`src/rtl/core_sequencer_if.sv`:
```
// core_sequencer_if: enable/completed handshake bundle between the sequencer and its stages.
interface core_sequencer_if;
    logic fetch_enabled, decode_enabled, exec_enabled, mem_enabled, wb_enabled;
    logic fetch_completed, decode_completed, exec_completed, mem_completed, wb_completed;
    logic need_mem;
    logic exec_is_jump_chosen;
    logic [31:0] exec_jump_dest;
    modport master (
        output fetch_enabled, decode_enabled, exec_enabled, mem_enabled, wb_enabled,
        input fetch_completed, decode_completed, exec_completed, mem_completed, wb_completed,
        input need_mem, exec_is_jump_chosen, exec_jump_dest
    );
    modport slave (
        input fetch_enabled, decode_enabled, exec_enabled, mem_enabled, wb_enabled,
        output fetch_completed, decode_completed, exec_completed, mem_completed, wb_completed,
        output need_mem, exec_is_jump_chosen, exec_jump_dest
    );
endinterface

```
`src/rtl/core_sequencer.sv`:
```
// core_sequencer: multi-cycle fetch/decode/exec/mem/wb control FSM with PC, retire count, halt, watchdog and jump trap.
module core_sequencer #(
    parameter logic [31:0] RESET_PC = 32'h0000_0000,
    parameter int unsigned TIMEOUT = 1024
) (
    input  logic                    clk,
    input  logic                    rst,
    input  logic                    start,
    input  logic [31:0]             start_pc,
    input  logic                    halt_req,
    core_sequencer_if.master        stg,
    output logic [31:0]             pc,
    output logic                    busy,
    output logic                    halted,
    output logic                    error,
    output logic [1:0]              err_cause,
    output logic [31:0]             retired_count
);
    typedef enum logic [2:0] {IDLE, FETCH, DECODE, EXEC, MEM, WB, HALTED, ERROR} state_t;
    localparam logic [15:0] TMO = 16'(TIMEOUT);
    state_t state;
    logic issue, mem_path, halt_pending, done, misaligned;
    logic [15:0] wd;
    logic [31:0] next_pc, jump_pc;
    logic [4:0] en;
    always_comb begin
        done = state == FETCH  ? stg.fetch_completed  :
               state == DECODE ? stg.decode_completed :
               state == EXEC   ? stg.exec_completed   :
               state == MEM    ? stg.mem_completed    :
               state == WB     ? stg.wb_completed     : 1'b0;
    end
    assign misaligned = stg.exec_is_jump_chosen && stg.exec_jump_dest[1:0] != 2'b00;
    assign jump_pc = stg.exec_is_jump_chosen ? stg.exec_jump_dest : pc + 32'd4;
    assign {stg.wb_enabled, stg.mem_enabled, stg.exec_enabled, stg.decode_enabled, stg.fetch_enabled} = en;
    assign busy = state inside {FETCH, DECODE, EXEC, MEM, WB};
    assign halted = state == HALTED;
    assign error = state == ERROR;
    // en is one-hot and only high in the ISSUE cycle; it is loaded on the edge that enters a stage
    always_ff @(posedge clk) begin
        if (rst) begin
            state <= IDLE;
            issue <= 1'b0;
            en <= '0;
            pc <= RESET_PC;
            next_pc <= RESET_PC;
            retired_count <= '0;
            err_cause <= 2'd0;
            halt_pending <= 1'b0;
            mem_path <= 1'b0;
            wd <= '0;
        end else begin
            en <= '0;
            issue <= 1'b0;
            if (halt_req && busy) halt_pending <= 1'b1;
            if (issue) wd <= '0;
            else if (busy && !done) wd <= wd + 16'd1;
            if ((state == IDLE || state == HALTED) && start) begin
                pc <= start_pc;
                state <= FETCH;
                issue <= 1'b1;
                en <= 5'b00001;
            end else if (busy && !issue && done) begin
                issue <= 1'b1;
                case (state)
                    FETCH: begin
                        state <= DECODE;
                        en <= 5'b00010;
                    end
                    DECODE: begin
                        mem_path <= stg.need_mem;
                        state <= EXEC;
                        en <= 5'b00100;
                    end
                    EXEC: begin
                        if (misaligned) begin
                            state <= ERROR;
                            err_cause <= 2'd2;
                            issue <= 1'b0;
                        end else begin
                            next_pc <= jump_pc;
                            state <= mem_path ? MEM : WB;
                            en <= mem_path ? 5'b01000 : 5'b10000;
                        end
                    end
                    MEM: begin
                        state <= WB;
                        en <= 5'b10000;
                    end
                    default: begin
                        pc <= next_pc;
                        retired_count <= retired_count + 32'd1;
                        if (halt_pending || halt_req) begin
                            state <= HALTED;
                            halt_pending <= 1'b0;
                            issue <= 1'b0;
                        end else begin
                            state <= FETCH;
                            en <= 5'b00001;
                        end
                    end
                endcase
            end else if (busy && !issue && TMO != 16'd0 && wd + 16'd1 == TMO) begin
                state <= ERROR;
                err_cause <= 2'd1;
            end
        end
    end
endmodule

```
`src/flat_wrapper.sv`:
```
// flat-port wrapper written by rule: the top's interface ports become plain ports
module core_sequencer_flat 
#(
    parameter logic [31:0] RESET_PC = 32'h0000_0000,
    parameter int unsigned TIMEOUT = 1024
)
  (clk, rst, start, start_pc, halt_req, pc, busy, halted, error, err_cause, retired_count, stg_fetch_enabled, stg_decode_enabled, stg_exec_enabled, stg_mem_enabled, stg_wb_enabled, stg_fetch_completed, stg_decode_completed, stg_exec_completed, stg_mem_completed, stg_wb_completed, stg_need_mem, stg_exec_is_jump_chosen, stg_exec_jump_dest);
  core_sequencer_if stg_i ();
  input  logic clk;
  input  logic rst;
  input  logic start;
  input  logic [31:0] start_pc;
  input  logic halt_req;
  output logic [31:0] pc;
  output logic busy;
  output logic halted;
  output logic error;
  output logic [1:0] err_cause;
  output logic [31:0] retired_count;
  output wire logic [$bits(stg_i.fetch_enabled)-1:0] stg_fetch_enabled;
  output wire logic [$bits(stg_i.decode_enabled)-1:0] stg_decode_enabled;
  output wire logic [$bits(stg_i.exec_enabled)-1:0] stg_exec_enabled;
  output wire logic [$bits(stg_i.mem_enabled)-1:0] stg_mem_enabled;
  output wire logic [$bits(stg_i.wb_enabled)-1:0] stg_wb_enabled;
  input wire logic [$bits(stg_i.fetch_completed)-1:0] stg_fetch_completed;
  input wire logic [$bits(stg_i.decode_completed)-1:0] stg_decode_completed;
  input wire logic [$bits(stg_i.exec_completed)-1:0] stg_exec_completed;
  input wire logic [$bits(stg_i.mem_completed)-1:0] stg_mem_completed;
  input wire logic [$bits(stg_i.wb_completed)-1:0] stg_wb_completed;
  input wire logic [$bits(stg_i.need_mem)-1:0] stg_need_mem;
  input wire logic [$bits(stg_i.exec_is_jump_chosen)-1:0] stg_exec_is_jump_chosen;
  input wire logic [$bits(stg_i.exec_jump_dest)-1:0] stg_exec_jump_dest;
  assign stg_fetch_enabled = stg_i.fetch_enabled;
  assign stg_decode_enabled = stg_i.decode_enabled;
  assign stg_exec_enabled = stg_i.exec_enabled;
  assign stg_mem_enabled = stg_i.mem_enabled;
  assign stg_wb_enabled = stg_i.wb_enabled;
  assign stg_i.fetch_completed = stg_fetch_completed;
  assign stg_i.decode_completed = stg_decode_completed;
  assign stg_i.exec_completed = stg_exec_completed;
  assign stg_i.mem_completed = stg_mem_completed;
  assign stg_i.wb_completed = stg_wb_completed;
  assign stg_i.need_mem = stg_need_mem;
  assign stg_i.exec_is_jump_chosen = stg_exec_is_jump_chosen;
  assign stg_i.exec_jump_dest = stg_exec_jump_dest;
  core_sequencer #(.RESET_PC(RESET_PC), .TIMEOUT(TIMEOUT)) u_core (.clk(clk), .rst(rst), .start(start), .start_pc(start_pc), .halt_req(halt_req), .stg(stg_i), .pc(pc), .busy(busy), .halted(halted), .error(error), .err_cause(err_cause), .retired_count(retired_count));
endmodule
```
`config.mk`:
```
export PLATFORM = asap7
export DESIGN_NAME = core_sequencer_flat
export DESIGN_NICKNAME = d
export VERILOG_FILES = /design/src/rtl/core_sequencer_if.sv /design/src/rtl/core_sequencer.sv /design/src/flat_wrapper.sv
export SDC_FILE = /design/constraint.sdc
export NUM_CORES = 1
export LEC_CHECK = 0
export BUFFER_PORTS_ARGS = -buffer_cell BUFx2_ASAP7_75t_R
export CAP_MARGIN = 20
export CORE_AREA = 1.2 1.2 16.3 16.5
export CORNER = WC
export CTS_BUF_LIST = BUFx16f_ASAP7_75t_R
export CTS_CLUSTER_SIZE = 25
export DETAILED_ROUTE_END_ITERATION = 8
export DIE_AREA = 0 0 17.5 17.7
export PLACE_DENSITY = 0.73
export SYNTH_ARGS = -nofsm -noshare
export SYNTH_HDL_FRONTEND = slang
export SYNTH_SLANG_ARGS = --single-unit
```
`constraint.sdc`:
```
# times in ps, capacitances in fF
create_clock -name clk -period 1022 [get_ports clk]
set_input_delay 204.4 -clock clk [delete_from_list [all_inputs] [get_ports clk]]
set_output_delay 204.4 -clock clk [all_outputs]
set_load 1 [all_outputs]
```
-- Yosys cells after proc, flatten, opt, wreduce, memory -nomap -nowiden
Cells that the tools add are included.
- logic and storage cells: 93
- flip-flop bits (word level): 125
- eq/ne operators: 11
- bitwise operators: 4
- $add $sub $neg: 3
- reductions and logical operators: 27
- muxes and demuxes: 36
- operators with widths (operator ; count):
    2-to-1 mux 32 bit ; 4
    adder 32 x 1 -> 32 bit, second input constant ; 1
    adder 32 x 3 -> 32 bit, second input constant ; 1
    one-hot mux 5 bit (4 select lines) ; 1
    2-to-1 mux 1 bit ; 19
    adder 16 x 1 -> 16 bit, second input constant ; 1
    == test 16 x 11 -> 1 bit, second input constant ; 1
    == test 3 bit, second input constant ; 4
    2-to-1 mux 3 bit ; 4
    one-hot mux 3 bit (4 select lines) ; 1
    2-to-1 mux 5 bit ; 2
    2-to-1 mux 2 bit ; 4
    AND reduction 4 bit ; 2
    logical AND 1 bit ; 7
    == test 3 x 2 -> 1 bit, second input constant ; 2
    != test 2 x 1 -> 1 bit, second input constant ; 3
    AND reduction 3 bit ; 2
    nonzero test 2 bit ; 3
    OR reduction 3 bit ; 2
    nonzero test 5 bit ; 1
    inverter 1 bit ; 4
    OR reduction 2 bit ; 2
    OR reduction 4 bit ; 1
    == test 3 x 1 -> 1 bit, second input constant ; 1
    6 further kinds ; 8

-- Longest topological paths before layout
- depth after elaboration: 9
- mapped depth: 11
- depth with buffers taken out: 7

-- Worst setup path after synthesis
OpenSTA, ideal clock, no wires.
- path kind: input -> register
- start: in stg_mem_completed
- end: reg u_core.pc[3]
- arrival: 534.5 ps
- path buffers: 2
- path slack: 457.6 ps
- required time: 992.1 ps
- stages: 8
- library setup time: 29.9 ps
- cells stage by stage: AND2x2 -> AO21x1 -> AOI21x1 -> OR5x1 -> BUFx3 -> BUFx2 -> OR4x1 -> NAND3x1
- word-level cells in the longest chain between the ends: 7
- RTL lines (what ; line ; text):
    from (decl) ; flat_wrapper.sv:28 ; input wire logic [$bits(stg_i.mem_completed)-1:0] stg_mem_completed;
    2-to-1 mux 1 bit ; core_sequencer.sv:30 ; state == MEM ? stg.mem_completed :
    2-to-1 mux 1 bit ; core_sequencer.sv:29 ; state == EXEC ? stg.exec_completed :
    2-to-1 mux 1 bit ; core_sequencer.sv:28 ; state == DECODE ? stg.decode_completed :
    2-to-1 mux 1 bit ; core_sequencer.sv:27 ; done = state == FETCH ? stg.fetch_completed :
    logical AND 1 bit ; core_sequencer.sv:63 ; end else if (busy && !issue && done) begin
    nonzero test 2 bit (no source line) ; n/a ;
    AND reduction 2 bit (no source line) ; n/a ;
    to (signal assigned) ; core_sequencer.sv:59 ; pc <= start_pc;
    to (signal assigned) ; core_sequencer.sv:91 ; pc <= next_pc;
    to (decl) ; core_sequencer.sv:12 ; output logic [31:0] pc,
Every way passes these cells.
A chain may end at the register's enable or synchronous reset.

-- Final worst setup path
- start: reg u_core.state[0]
- end: reg u_core.next_pc[8]
- word-level cells in the longest chain between the ends: 8
- elaborated cells between the ends (all ways): 19
- those cells by class: eq/ne: 6; mux: 5; bitwise: 1; reduce/logical: 7
- RTL lines (what ; line ; text):
    from (decl) ; core_sequencer.sv:21 ; state_t state;
    from (signal assigned) ; core_sequencer.sv:82 ; state <= mem_path ? MEM : WB;
    == test 3 bit ; core_sequencer.sv:31, core_sequencer.sv:36 ;
    2-to-1 mux 1 bit ; core_sequencer.sv:31 ; state == WB ? stg.wb_completed : 1'b0;
    2-to-1 mux 1 bit ; core_sequencer.sv:30 ;
    2-to-1 mux 1 bit ; core_sequencer.sv:29 ;
    2-to-1 mux 1 bit ; core_sequencer.sv:28 ;
    2-to-1 mux 1 bit ; core_sequencer.sv:27 ;
    logical AND 1 bit ; core_sequencer.sv:63 ;
    AND reduction 4 bit (no source line) (*) ; n/a ;
    to (signal assigned) ; core_sequencer.sv:81 ; next_pc <= jump_pc;
    to (decl) ; core_sequencer.sv:24 ; logic [31:0] next_pc, jump_pc;
Every way passes the cells marked *; elsewhere a longest branch is shown, timed or not.

==> impl_metrics.env <==
export IMPL_status="complete, no violations"
export IMPL_tritoncts_sink_count=125
export IMPL_path_clk_slew_ps=17
export IMPL_area_delta_synth_final_pct=13.7
export IMPL_crit_path_max_fanout=31
export IMPL_timing_critical_path_slowest_cell_delay_ps=145
export IMPL_post_synth_instance_area_um2=112
export IMPL_synth_area_per_cell_um2=0.124
export IMPL_final_instance_count_excl_fill=1118
export IMPL_clk_buf_depth=2
export IMPL_netlist_top_cells_area="DFFHQNx1 (33%), OR4x1 (6.1%), OR3x1 (5.4%)"
export IMPL_insertion_delay_ps=87
export IMPL_min_path_type="reg2reg"
export IMPL_die_w_um=17.5
export IMPL_post_cts_hold_buffer_count=0
export IMPL_final_report_hold_violation_count=0
export IMPL_timing_final_crit_share_pct=68.2
export IMPL_final_period_minus_worst_setup_slack_ps=697
export IMPL_detailroute_wirelength_m4_um=243
export IMPL_max_cap_violations=0
export IMPL_capturing_element_type_of_the_critical_path="flop"
export IMPL_final_setup_viol_count=0
export IMPL_drtIter0Drc=179
export IMPL_fin_worst_skew_ps=13.0
export IMPL_dieArea_um2=310
export IMPL_wl_mm=2.51
export IMPL_post_cts_resized=0
export IMPL_post_synth_inst_count=906
export IMPL_rsz0062_at_grt="no"
export IMPL_synth_async_reset_ratio_pct=0
export IMPL_synth_area_leader_cell="DFFHQNx1"
export IMPL_rr_worst_depth=8
export IMPL_r2r_slack_ps=325
export IMPL_io_pin_count=149
export IMPL_antenna_violating_nets_post_route=0
export IMPL_overflow=0
export IMPL_worst_endpoint_arrival_ps=759
export IMPL_routed_via_count=8550
export IMPL_post_synth_top_area_fraction_pct=32.6
export IMPL_dp_slack_ps=314
export IMPL_detail_route_wl_per_cell_um=2.24
export IMPL_first_pass_grt_wire_length_mm=3.91
export IMPL_cts_htree_levels=4
export IMPL_cpMaxStageDelayCell="DFFHQNx1"
export IMPL_start_kind="flop"
export IMPL_core_area_um2=227
export IMPL_place_congestion=0.555
export IMPL_hold_path_cell_count=1
export IMPL_r2r_end="u_core.next_pc[8]"
export IMPL_totalPowerFinal_uw=331
export IMPL_diodes=0
export IMPL_post_cts_setup_buffers=0
export IMPL_drc_errors=0
export IMPL_m3RoutedLength_mm=1.20
export IMPL_die_h_um=17.7
export IMPL_synth_yosys_warnings=1
export IMPL_fmax_ghz=1.43
export IMPL_numCtsBuffers=17
export IMPL_synthDistinctLibCells=37
export IMPL_m2Wirelength_um=971
export IMPL_drtPass1Iterations=4
export IMPL_reg2reg_from="u_core.state[0]"
export IMPL_min_from="u_core.next_pc[15]"
export IMPL_hpwl_mm=1.80
export IMPL_initial_core_util_pct=49.3
export IMPL_layout_drive_gt1_share_pct=35.1
export IMPL_via_count_of_the_first_global_routing_pass=7770
export IMPL_pwr_density_cell_nw_per_um2=2600
export IMPL_cell_with_the_most_instances_after_synthesis="DFFHQNx1"
export IMPL_final_setup_worst_slack_ps=325
export IMPL_slew_headroom_pct=21.7
export IMPL_crit_path_frequent_cell="AO21x1"
export IMPL_postSynth_topFlopCell="DFFHQNx1"
export IMPL_criticalPathCategory="reg2reg"
export IMPL_critical_path_required_ps=1083
export IMPL_utilization_pct=56.1
export IMPL_placed_cells_incl_taps=1086
export IMPL_ys_seq_elements=125
export IMPL_fin_tns_setup_ps=0
export IMPL_power_leakage_uw=1.65
export IMPL_largest_net_degree_at_the_start_of_global_routing=63
export IMPL_grt_total_usage_pct=9.63
export IMPL_irDropWorstVdd_uv=1690
export IMPL_io_buffer_count=148
export IMPL_vias_per_cell=7.65
export IMPL_cts_tree="done"
export IMPL_tightest_slew_ps=251
export IMPL_synthesis_nets=981
export IMPL_clockRootBuffer="BUFx16f"
export IMPL_worst_hold_path_endpoint="u_core.next_pc[15]"
export IMPL_synth_top_cells_by_count="DFFHQNx1 (125), INVx1 (115), BUFx2 (76)"
export IMPL_seq_area_frac_synth_pct=32.6
export IMPL_final_max_slew_viol_count=0
export IMPL_row_count=56
export IMPL_crit_chain="AND2x2 > AO21x1 > INVx2 > NAND2x1 > AO211x2 > BUFx2 > AO21x1 > OA211x2"
export IMPL_nNetsFinal=1068
## worst max-delay path by stage
stage / end / slack, ps / start
3_3_place_gp: u_core.next_pc[8] / 324 / stg_exec_is_jump_chosen
6_report: u_core.next_pc[8] / 325 / u_core.state[0]
5_1_grt: u_core.next_pc[8] / 306 / u_core.state[0]
4_1_cts: u_core.next_pc[8] / 331 / u_core.state[0]
2_1_floorplan: u_core.pc[3] / 458 / stg_mem_completed
3_5_place_dp: u_core.next_pc[8] / 314 / stg_exec_is_jump_chosen
## where the power goes
group | internal [uW] | leakage (uW) | switching (uW)
clock network | 108 | 0.156 | 58.0
registers | 119 | 0.320 | 5.03
logic | 17.8 | 1.18 | 20.3
## worst max-delay path: cells and delay by family (launching register included)
kind / cells / cell delay (ps)
compound gates: 4 / 277
flops: 1 / 145
buf+inv: 2 / 140
simple gates: 2 / 98
## registers in the layout, summed over array words and instances (netlist names), 2 cells and up
name / flops
u_core.next_pc: 32
u_core.pc: 32
u_core.retired_count: 32
u_core.wd: 16
u_core.en: 5
u_core.state: 3
u_core.err_cause: 2
## layer usage
metal / up-vias / part of all wire [%] / GRT usage [%]
M1: 3377 / - / -
M7: - / 0 / 0
M2: 4557 / 39 / 22.9
M3: 523 / 48 / 18.6
M4: 93 / 9.7 / 2.68
M6: 0 / 0 / 0
M5: 0 / 3.5 / 2.91
## per-stage QoR
stage	cell area [um^2]	hold slack (ps)
after floorplan	112	81.1
after global placement	120	83.9
after detailed placement	120	83.7
after CTS	127	85.0
after global routing	127	87.6
final	127	84.7
## final cells by class
cell class	count	area, um^2
fill	1196	99.7
multi-input combinational	577	63.7
sequential	125	36.5
timing repair buffer	155	11.4
clock buffer	20	6.42
inverter	117	5.18
tap	112	3.27
clock inverter	12	0.948
## cell families after synthesis
logic type | after synthesis | synth area share (%)
and+or+nand+nor | 360 | 31.6
buffers and inverters | 204 | 10.6
xor gates and xnor gates | 20 | 2.92
DFF | 125 | 32.6
AOI/OAI and AO/OA | 197 | 22.3
## layout by cell type (no fill, tap or decap), types with 19 or more instances in the layout
cell      count
AND2x2       32
AND3x1       47
AO21x1       39
AOI211x1     19
BUFx16f      20
BUFx2       152
DFFHQNx1    125
INVx1       115
NAND2x1      35
NAND3x1      20
NOR2x1       21
OA211x2      39
OA21x2       37
OAI21x1      28
OR2x2        23
OR3x1        69
OR4x1        67
No activity file was read; power rests on OpenSTA's default activity.
